==> src/rtl/keypad_pkg.sv <==
// rtl/keypad_pkg.sv - shared constants, scan states and key remap for the keypad scanner
package keypad_pkg;

  localparam int NUM_ROWS = 4;
  localparam int NUM_COLS = 4;

  typedef enum logic [1:0] {
    SETTLE = 2'd0,
    SAMPLE = 2'd1,
    COMMIT = 2'd2
  } scan_state_e;

  // Nibble p holds the CHIP-8 key at physical index p = col*4 + row.
  localparam logic [63:0] KEY_MAP = 64'hFEDC_B963_0852_A741;

  function automatic logic [15:0] remap(input logic [15:0] frame);
    logic [15:0] m;
    m = '0;
    for (int p = 0; p < 16; p++) begin
      m[KEY_MAP[p*4 +: 4]] = frame[p];
    end
    return m;
  endfunction

endpackage

==> src/rtl/keypad_scanner_sync2.sv <==
// rtl/keypad_scanner_sync2.sv - two-flop synchronizer, resets to all-ones (idle pulled-up rows)
module sync2 #(
  parameter int WIDTH = 4
) (
  input  logic             clk,
  input  logic             reset,
  input  logic [WIDTH-1:0] d,
  output logic [WIDTH-1:0] q
);

  logic [WIDTH-1:0] meta;

  always_ff @(posedge clk or negedge reset) begin
    if (!reset) begin
      meta <= '1;
      q    <= '1;
    end else begin
      meta <= d;
      q    <= meta;
    end
  end

endmodule

==> src/rtl/keypad_scanner.sv <==
// rtl/keypad_scanner.sv - 4x4 keypad column scanner with frame debounce and new-key event
module keypad_scanner
  import keypad_pkg::*;
#(
  parameter int SCAN_DIV = 16,
  parameter int DEBOUNCE = 4
) (
  input  logic                clk,
  input  logic                reset,
  input  logic [NUM_ROWS-1:0] row_n,
  output logic [NUM_COLS-1:0] col_n,
  output logic [15:0]         keypad_matrix,
  output logic                key_event,
  output logic [3:0]          key_code
);

  localparam int              DIV_W    = $clog2(SCAN_DIV);
  localparam logic [DIV_W-1:0] DIV_LAST = DIV_W'(SCAN_DIV - 2);
  localparam logic [3:0]      DEB_MAX  = 4'(DEBOUNCE);

  logic [NUM_ROWS-1:0]          rows_sync;
  scan_state_e                  state, state_nxt;
  logic [1:0]                   col, col_nxt;
  logic [DIV_W-1:0]             div, div_nxt;
  logic [NUM_ROWS*NUM_COLS-1:0] frame, frame_nxt;
  logic [15:0]                  candidate, cand_nxt;
  logic [3:0]                   count, count_nxt;
  logic [15:0]                  matrix_nxt;
  logic                         event_nxt;
  logic [3:0]                   code_nxt;
  logic [15:0]                  mapped;
  logic [15:0]                  new_keys;

  sync2 #(.WIDTH(NUM_ROWS)) u_row_sync (
    .clk   (clk),
    .reset (reset),
    .d     (row_n),
    .q     (rows_sync)
  );

  always_ff @(posedge clk or negedge reset) begin
    if (!reset) begin
      state         <= SETTLE;
      col           <= '0;
      div           <= '0;
      frame         <= '0;
      candidate     <= '0;
      count         <= '0;
      keypad_matrix <= '0;
      key_event     <= 1'b0;
      key_code      <= '0;
      col_n         <= 4'b1110;
    end else begin
      state         <= state_nxt;
      col           <= col_nxt;
      div           <= div_nxt;
      frame         <= frame_nxt;
      candidate     <= cand_nxt;
      count         <= count_nxt;
      keypad_matrix <= matrix_nxt;
      key_event     <= event_nxt;
      key_code      <= code_nxt;
      col_n         <= ~(NUM_COLS'(1) << col_nxt);
    end
  end

  always_comb begin
    state_nxt  = state;
    col_nxt    = col;
    div_nxt    = div;
    frame_nxt  = frame;
    cand_nxt   = candidate;
    count_nxt  = count;
    matrix_nxt = keypad_matrix;
    event_nxt  = 1'b0;
    code_nxt   = key_code;
    mapped     = remap(frame);
    new_keys   = '0;

    case (state)
      SETTLE: begin
        if (div == DIV_LAST) begin
          div_nxt   = '0;
          state_nxt = SAMPLE;
        end else begin
          div_nxt = div + 1'b1;
        end
      end

      SAMPLE: begin
        frame_nxt[{col, 2'b00} +: NUM_ROWS] = ~rows_sync;
        if (col == 2'd3) begin
          state_nxt = COMMIT;
        end else begin
          col_nxt   = col + 1'b1;
          state_nxt = SETTLE;
        end
      end

      COMMIT: begin
        if (mapped != candidate) begin
          cand_nxt  = mapped;
          count_nxt = 4'd1;
        end else if (count < DEB_MAX) begin
          count_nxt = count + 4'd1;
        end

        if (count_nxt == DEB_MAX && cand_nxt != keypad_matrix) begin
          matrix_nxt = cand_nxt;
          new_keys   = cand_nxt & ~keypad_matrix;
          event_nxt  = |new_keys;
          // Descending scan so the lowest pressed index is the last write.
          for (int i = 15; i >= 0; i--) begin
            if (new_keys[i]) code_nxt = 4'(i);
          end
        end

        col_nxt   = '0;
        state_nxt = SETTLE;
      end

      default: state_nxt = SETTLE;
    endcase
  end

endmodule
==> config.mk <==
export PLATFORM = ihp-sg13g2
export DESIGN_NAME = keypad_scanner
export DESIGN_NICKNAME = d
export VERILOG_FILES = /design/src/rtl/keypad_pkg.sv /design/src/rtl/keypad_scanner_sync2.sv /design/src/rtl/keypad_scanner.sv
export SDC_FILE = /design/constraint.sdc
export NUM_CORES = 1
export LEC_CHECK = 0
export BUFFER_PORTS_ARGS = -buffer_cell sg13g2_buf_2
export CELL_PAD_IN_SITES_DETAIL_PLACEMENT = 2
export CELL_PAD_IN_SITES_GLOBAL_PLACEMENT = 2
export CORE_MARGIN = 35
export CORE_UTILIZATION = 44
export CTS_BUF_LIST = sg13g2_buf_4 sg13g2_buf_8 sg13g2_buf_16
export DETAILED_ROUTE_END_ITERATION = 6
export PLACE_DENSITY = 0.85
export SYNTH_ARGS = -nofsm -noshare
export SYNTH_HDL_FRONTEND = slang
export SYNTH_SLANG_ARGS = --single-unit
export TNS_END_PERCENT = 10
==> constraint.sdc <==
create_clock -name clk -period 4.3 [get_ports clk]
set_input_delay 0.215 -clock clk [delete_from_list [all_inputs] [get_ports clk]]
set_output_delay 0.215 -clock clk [all_outputs]
set_load 0.1 [all_outputs]
==> results of run 1 <==
[registers in the layout (all words and copies together), names as in the netlist]
signal and count:
candidate 16, col 2, col_n 4, count 4, div 4, frame 16, key_code 4, key_event 1
keypad_matrix 16, state 2, u_row_sync.meta 4, u_row_sync.q 4
[worst max-delay path by stage]
stage	startpoint	endpoint	slack, ps	cells past startpoint
after global routing	frame[13]	keypad_matrix[4]	2080	8
after floorplan	keypad_matrix[11]	keypad_matrix[12]	2600	8
after detailed placement	frame[14]	keypad_matrix[4]	2330	8
final	frame[13]	keypad_matrix[4]	2210	8
after CTS	frame[13]	keypad_matrix[4]	2230	8
after global placement	frame[5]	keypad_matrix[4]	2400	8
[area by class of cell]
class / count / area share [%]
clock buffers: 17 / 10.00
flip-flops and latches: 77 / 50.97
multi-input cells: 217 / 29.96
repair buffers: 53 / 6.423
inverters: 33 / 2.427
clock inverters: 3 / 0.2206
[power groups by stage]
stage	registers (mW)	logic, mW	clock network [mW]
5_1_grt	0.971	0.0385	0.840
2_1_floorplan	0.978	0.0141	0
4_1_cts	0.970	0.0351	0.813
3_5_place_dp	0.980	0.0324	0
6_report	0.970	0.0349	0.801
3_3_place_gp	0.979	0.0317	0
[routing by layer]
metal | vias up | track usage [%]
Metal3 | 28 | 8.526
Metal5 | - | 0
Metal4 | 0 | 0
Metal2 | 1232 | 12.86
Metal1 | 1317 | -
[stage by stage]
stage | utilization (%) | setup slack [ps] | hold WS [ps] | instance area, sq um | total power, mW
after floorplan | - | 2598 | 183.6 | 6267 | 0.9922
after global placement | 48.74 | 2400 | 184.0 | 6579 | 1.011
after CTS | 54.83 | 2227 | 26.93 | 7401 | 1.818
final | 54.83 | 2209 | 27.52 | 7401 | 1.806
after detailed placement | 48.74 | 2333 | 187.7 | 6579 | 1.012
after global routing | 54.83 | 2082 | 33.63 | 7401 | 1.849
[placed cells by master (no fill, tap or decap), drive strengths merged]
cell type / Yosys / final
o21ai: 47 / 47
nor4: 6 / 6
dlygate4sd3: 0 / 4
dfrbpq: 77 / 77
a221oi: 1 / 1
a21o: 2 / 2
nor3: 7 / 7
mux2: 19 / 19
or4: 2 / 2
buf: 6 / 66
nand4: 5 / 5
xor2: 16 / 16
or2: 1 / 1
a22oi: 8 / 8
nand2b: 17 / 17
nand3: 3 / 3
nor2b: 8 / 8
and2: 6 / 6
nand2: 44 / 44
a21oi: 14 / 14
inv: 33 / 36
nor2: 11 / 11
[worst register-to-register path, stage delays in order (launching register included)]
cell and delay [ps]:
dfrbpq_1 250, xor2_1 140, nor4_1 220, nand4_1 340
nor4_2 290, nand2b_2 130, buf_1 190, buf_1 230
mux2_2 190
[cell families (layout without fill, tap and decap cells)]
logic type	after synthesis	after routing	share of synthesized area [%]
buf+inv	39	106	4.430
mux	19	19	5.675
xor+xnor	16	16	3.706
compound gates	72	72	10.85
simple gates	110	110	15.14
flops	77	77	60.19
[timing repair]
action / CTS / global route
hold endpoints to repair: 4 / 0
hold buffers: 4 / 0
gates resized for setup: 0 / 0
==> run_results.csv, run 1 <==
group,metric,value,unit
route,route.metal3.wl,6161,um
cts,ctsRootBufferMaster,"buf_4",
worst_setup_path,cp_endpoint_kind,"flop",
synthesis,synth.yosys.seq_area_share,60.19,%
grt,grt_max_degree,17,
floorplanning,die_height,189.3,um
route,drt_pass1_iterations,4,
cts,clock-sinks,77,
final_layout,finish.net_count,405,
route,routed.top_layer,"Metal4",
cts,clkSlewWorstSetupHoldPaths,40,ps
cts,cts-htree-levels,4,
sta,fin_crit,2091,ps
sta,fin_skew,9.918,ps
worst_setup_path,startpoint_types,"flop",
synthesis,yosys_most_used_dff,"dfrbpq_1",
sta,final_worst_path_period_share,48.63,%
min_path,worstHoldPathType,"in -> async",
place,gp_congestion,0.4772,
worst_setup_path,timing.setup.critical_path_class,"reg -> reg",
synthesis,synth.distinct_cells,27,
route,viasPerCell,6.443,
place,numPlacedInstances,376,
worst_setup_path,cpMostUsedCell,"buf_1",
pwr,switching_power,0.2603,mW
floorplanning,num_tap_cells,0,
route,ant_nets,0,
sta,grt_setup_unrepaired,"false",
floorplanning,core_area,0.01350,sq mm
synthesis,ys_warn_count,1,
grt,total_routing_resource_utilization_after_global_routing,5.240,%
route,route.final.wire_length,13870,um
route,number_of_vias_after_detailed_routing,2577,
route,drcViolationCount,0,
synthesis,synthMostInstantiatedCell,"dfrbpq_1",
grt,grt_pass1_wl,21310,um
final_layout,num_antenna_cells,0,
sta,max_slew.worst_pin.slew,688.5,ps
sta,fanout_violations,1,
synthesis,yosys.area.top_type,"dfrbpq_1",
grt,number_of_global_route_vias_before_repair,2852,
synthesis,synth_seq_cells,77,
pwr,cell_internal_pwr,1.545,mW
worst_setup_path,cpPeakStageDelay,340,ps
sta,timing_hold_violations_final,0,
final_layout,layout.filler_cells,776,
sta,maxSlewViolCount,0,
worst_setup_path,timing.reg2reg.setup_slack,2210,ps
synthesis,synthesis.area,0.006267,sq mm
sta,slew_headroom,72.54,%
worst_setup_path,worst_r2r_path_depth,8,
cts,postCtsSetupBuffers,0,
worst_setup_path,crit_family,"simple AND/OR/NAND/NOR gates",
final_layout,multi_input_area,0.002217,sq mm
floorplanning,design.die.area,0.03585,sq mm
synthesis,synthesized_instance_count,333,
sta,max_freq,478.2,MHz
route,drt_first_iter_violations,91,
cts,tritoncts_clock_tree,"done",
pwr,switching_share,14.41,%
final_layout,area_growth_syn_to_layout,18.09,%
synthesis,post_synth_main_area_contributors,"dfrbpq_1, o21ai_1, nand2_1",
pwr,leakagePower,425.2,nW
pwr,vdd_drop_max,4047,uV
status,failed_checks,"max-fanout violations",
worst_setup_path,regToRegStartpoint,"frame[13]",
cts,later_pin_clock_latency_in_the_skew_report,460,ps
pwr,power-per-cell-area,244.0,mW/mm^2
floorplanning,top_level_ports,31,
sta,final.setup.tns,0,ps
worst_setup_path,crit_chain,"xor2_1 > nor4_1 > nand4_1 > nor4_2 > nand2b_2 > buf_1 > buf_1 > mux2_2",
final_layout,number_of_standard_cells_in_the_final_layout_excluding_fillers,400,
worst_setup_path,critical_path_required,4630,ps
worst_setup_path,worst_path_max_delay_cell,"nand4_1",
floorplanning,initial_core_utilization,46.42,%
pwr,power.share.combinational,1.9,%
place,count_of_buffers_from_port_buffering,30,
cts,cts_buffers,17,
worst_setup_path,cp_data_arrival_time,2420,ps
flow_run,max_cap_violations,0,
sta,timing.final.setup_violations,0,
worst_setup_path,critPathBufInv,2,
final_layout,final_layout_size_suffix_gt1_share,14.00,%
cts,cts_max_path_buffers,2,
final_layout,layout.area.seq,0.003772,sq mm
floorplanning,rows,30,
floorplanning,die_width,189.3,um
status,outcome,"complete, but fails checks",
place,hpwl,10470,um
synthesis,synthesis.area_per_instance,18.82,sq um
synthesis,postSynthNetCount,339,
worst_setup_path,critical_path_peak_fanout,8,
grt,grt_antenna_before_repair,0,
synthesis,synth_commonest_cells,"dfrbpq_1, o21ai_1, nand2_1",
grt,grt_remaining_overflow,0,
route,drt-metal2-wl,7530,um
worst_setup_path,timing.rr.end,"keypad_matrix[4]",
route,detail_route.wl_per_cell,34.68,um
route,metal4WireLength,181,um
pwr,power.clock.fraction,44.3,%
pwr,share_seq_of_total_power,53.7,%
synthesis,synth.top_cell.area_share,60.19,%
Power figures use the tool's default switching activity.
==> inputs of run 2 (changes only) <==
- ABC_AREA: not set -> 1
- CORE_UTILIZATION: 44 -> 39
- PLACE_DENSITY: 0.85 -> 0.8
- clock period: 4.3 -> 1.95 ns (I/O delays scaled with it)
==> run 2 against run 1 <==
Effect of this change:
- the run still ends with max-fanout violations unresolved
- die area up 8.2%
- non-clock buffer count up 7
- sequential share of layout area down 0.78 points
- global-route usage down 0.43 points
- fmax up 23%
- worst setup slack worse by 2000 ps
- synthesized area up 0.35%
- clock power up 120%
- utilization down 5.8 points
- critical endpoint is now keypad_matrix[1]
- largest cell class unchanged
- largest power group unchanged
==> run_results.csv, run 2 <==
group,metric,value,unit
sta,max_slew.worst_pin.slew,415.6,ps
pwr,leakagePower,525.5,nW
final_layout,num_antenna_cells,0,
route,route.final.wire_length,13470,um
pwr,switching_power,0.5886,mW
synthesis,synth_commonest_cells,"nand2_1, dfrbpq_1, inv_1",
place,count_of_buffers_from_port_buffering,30,
route,drt_first_iter_violations,108,
sta,slew_headroom,83.43,%
sta,timing_hold_violations_final,0,
cts,cts-htree-levels,4,
worst_setup_path,cp_endpoint_kind,"flop",
sta,final.setup.tns,0,ps
route,drcViolationCount,0,
sta,fin_skew,4.805,ps
final_layout,layout.area.seq,0.003772,sq mm
final_layout,area_growth_syn_to_layout,19.50,%
route,ant_nets,0,
worst_setup_path,cpMostUsedCell,"nand2_1",
grt,grt_max_degree,17,
route,viasPerCell,6.002,
cts,tritoncts_clock_tree,"done",
sta,maxSlewViolCount,0,
pwr,power.share.combinational,2.0,%
grt,grt_antenna_before_repair,0,
grt,total_routing_resource_utilization_after_global_routing,4.815,%
grt,grt_remaining_overflow,0,
floorplanning,initial_core_utilization,41.03,%
synthesis,yosys.area.top_type,"dfrbpq_1",
sta,fanout_violations,1,
worst_setup_path,timing.reg2reg.setup_slack,250,ps
status,outcome,"complete, but fails checks",
final_layout,most-common-layout-cells,"nand2_1, dfrbpq_1, inv_1",
worst_setup_path,timing.rr.end,"keypad_matrix[1]",
worst_setup_path,worst_path_max_delay_cell,"dfrbpq_1",
pwr,share_seq_of_total_power,53.4,%
synthesis,synthMostInstantiatedCell,"nand2_1",
worst_setup_path,crit_chain,"xnor2_1 > nand2_1 > nor3_1 > nand2_1 > nor2_2 > nand3_1 > inv_1 > nand2_2 > buf_2 > buf_1 > o21ai_1",
final_layout,final_layout_size_suffix_gt1_share,12.23,%
sta,final.hold.worst_slack,101.9,ps
worst_setup_path,critical_path_peak_fanout,8,
worst_setup_path,critical_path_required,2280,ps
place,hpwl,10360,um
synthesis,ys_warn_count,1,
worst_setup_path,startpoint_types,"flop",
route,detail_route.wl_per_cell,29.40,um
synthesis,post_synth_main_area_contributors,"dfrbpq_1, nand2_1, o21ai_1",
cts,clkSlewWorstSetupHoldPaths,40,ps
worst_setup_path,cpPeakStageDelay,270,ps
synthesis,synth.top_cell.area_share,59.99,%
worst_setup_path,regToRegStartpoint,"frame[0]",
final_layout,utilization,49.03,%
synthesis,yosys_most_used_dff,"dfrbpq_1",
floorplanning,die_width,197.0,um
pwr,switching_share,14.71,%
sta,max_freq,587.3,MHz
cts,cts-resized-gates,0,
pwr,cell_internal_pwr,3.412,mW
floorplanning,die_height,197.0,um
route,number_of_vias_after_detailed_routing,2749,
synthesis,synthesis.area_per_instance,16.25,sq um
cts,later_pin_clock_latency_in_the_skew_report,460,ps
worst_setup_path,setup.worst_path.start,"frame[0]",
floorplanning,rows,32,
floorplanning,core_area,0.01533,sq mm
worst_setup_path,timing.setup.critical_path_class,"reg -> reg",
synthesis,synth.yosys.seq_area_share,59.99,%
sta,grt_setup_unrepaired,"false",
cts,ctsRootBufferMaster,"buf_4",
floorplanning,design.die.area,0.03880,sq mm
grt,number_of_global_route_vias_before_repair,3038,
worst_setup_path,cp_data_arrival_time,2030,ps
floorplanning,top_level_ports,31,
worst_setup_path,worst_r2r_path_depth,11,
status,failed_checks,"max-fanout violations",
sta,fin_crit,1703,ps
final_layout,finish.net_count,463,
cts,cts_max_path_buffers,2,
cts,clock-sinks,77,
cts,postCtsSetupBuffers,0,
flow_run,max_cap_violations,0,
final_layout,layout.cells.most_common,"nand2_1",
final_layout,largest_registers_in_the_final_layout,"candidate: 16 flops, frame: 16 flops, keypad_matrix: 16 flops",
pwr,power-per-cell-area,532.4,mW/mm^2
final_layout,layout.filler_cells,958,
synthesis,synth_seq_cells,77,
final_layout,multi_input_area,0.002137,sq mm
min_path,worstHoldPathType,"in -> reg",
sta,final_worst_path_period_share,87.32,%
synthesis,synthesis.area,0.006289,sq mm
pwr,vdd_drop_max,7710,uV
worst_setup_path,capturing_instance_or_port_of_the_critical_path,"keypad_matrix[1]",
floorplanning,num_tap_cells,0,
route,drt_pass1_iterations,4,
sta,timing.final.setup_violations,0,
cts,cts_buffers,17,
grt,grt_pass1_wl,21210,um
synthesis,postSynthNetCount,393,
synthesis,synth.distinct_cells,22,
cts,cts_hold_buffers,5,
place,gp_congestion,0.4753,
synthesis,synthesized_instance_count,387,
pwr,power.clock.fraction,44.6,%
==> run 2: cell types whose count changed after synthesis, moves of 6 or more <==
cell     change
mux2_2       -6
xor2_1      -10
xnor2_1      +8
inv_1       +21
mux2_1      -13
nor2_1      +24
a21oi_1      +6
nand2_1     +35
==> run 2: area by class of cell <==
class / count / share of cell area, %
timing repair buffer: 60 / 7.195
clock inverter: 3 / 0.2173
inverter: 56 / 4.104
clock buffer: 17 / 9.850
multi-input combinational: 245 / 28.44
sequential: 77 / 50.19
==> run 2: stage by stage <==
step                setup WS (ps)  total power [mW]  area [sq um]  instances
floorplan                   424.2             2.188          6289        387
global placement            318.7             2.231          6677        433
detailed placement          253.1             2.234          6677        433
CTS                         232.3             4.030          7515        458
global route                34.15             4.110          7515        458
finish                      247.2             4.001          7515        458
==> run 2: worst min-delay path by stage <==
stage,startpoint,endpoint,slack (ps),cells past startpoint
6_report,row_n[1],u_row_sync.meta[1],100,3
5_1_grt,row_n[1],u_row_sync.meta[1],80,3
4_1_cts,row_n[3],u_row_sync.meta[3],90,3
3_5_place_dp,u_row_sync.meta[2],u_row_sync.q[2],190,0
3_3_place_gp,u_row_sync.meta[3],u_row_sync.q[3],180,0
2_1_floorplan,row_n[0],u_row_sync.meta[0],150,1
==> run 2: cell families (layout without fill, tap and decap cells) <==
group / after synthesis / after routing / synth area share [%]
flops: 77 / 77 / 59.99
simple gates: 155 / 155 / 19.33
xor+xnor: 14 / 14 / 3.232
compound gates: 76 / 76 / 11.42
buf+inv: 65 / 136 / 6.030
==> run 2: critical path, delay by kind of cell, from the launching register on <==
kind            cells  cell delay [ps]
compound gates      1              110
buf+inv             3              360
flops               1              270
simple gates        6              680
xor+xnor            1              140
==> run 2: power by group through the flow <==
stage	clock, mW	sequential, mW	combinational, mW
after floorplan	0	2.16	0.0320
after global placement	0	2.16	0.0717
after detailed placement	0	2.16	0.0745
after CTS	1.81	2.14	0.0818
after global routing	1.88	2.14	0.0906
final	1.78	2.14	0.0799
==> run 2: layer usage <==
layer   vias up  global-route usage, %  routed length, um
Metal5        -                      0                  7
Metal3       46                  7.359               5613
Metal4        2                      0                251
Metal1     1435                      -                  -
Metal2     1266                  12.41               7593
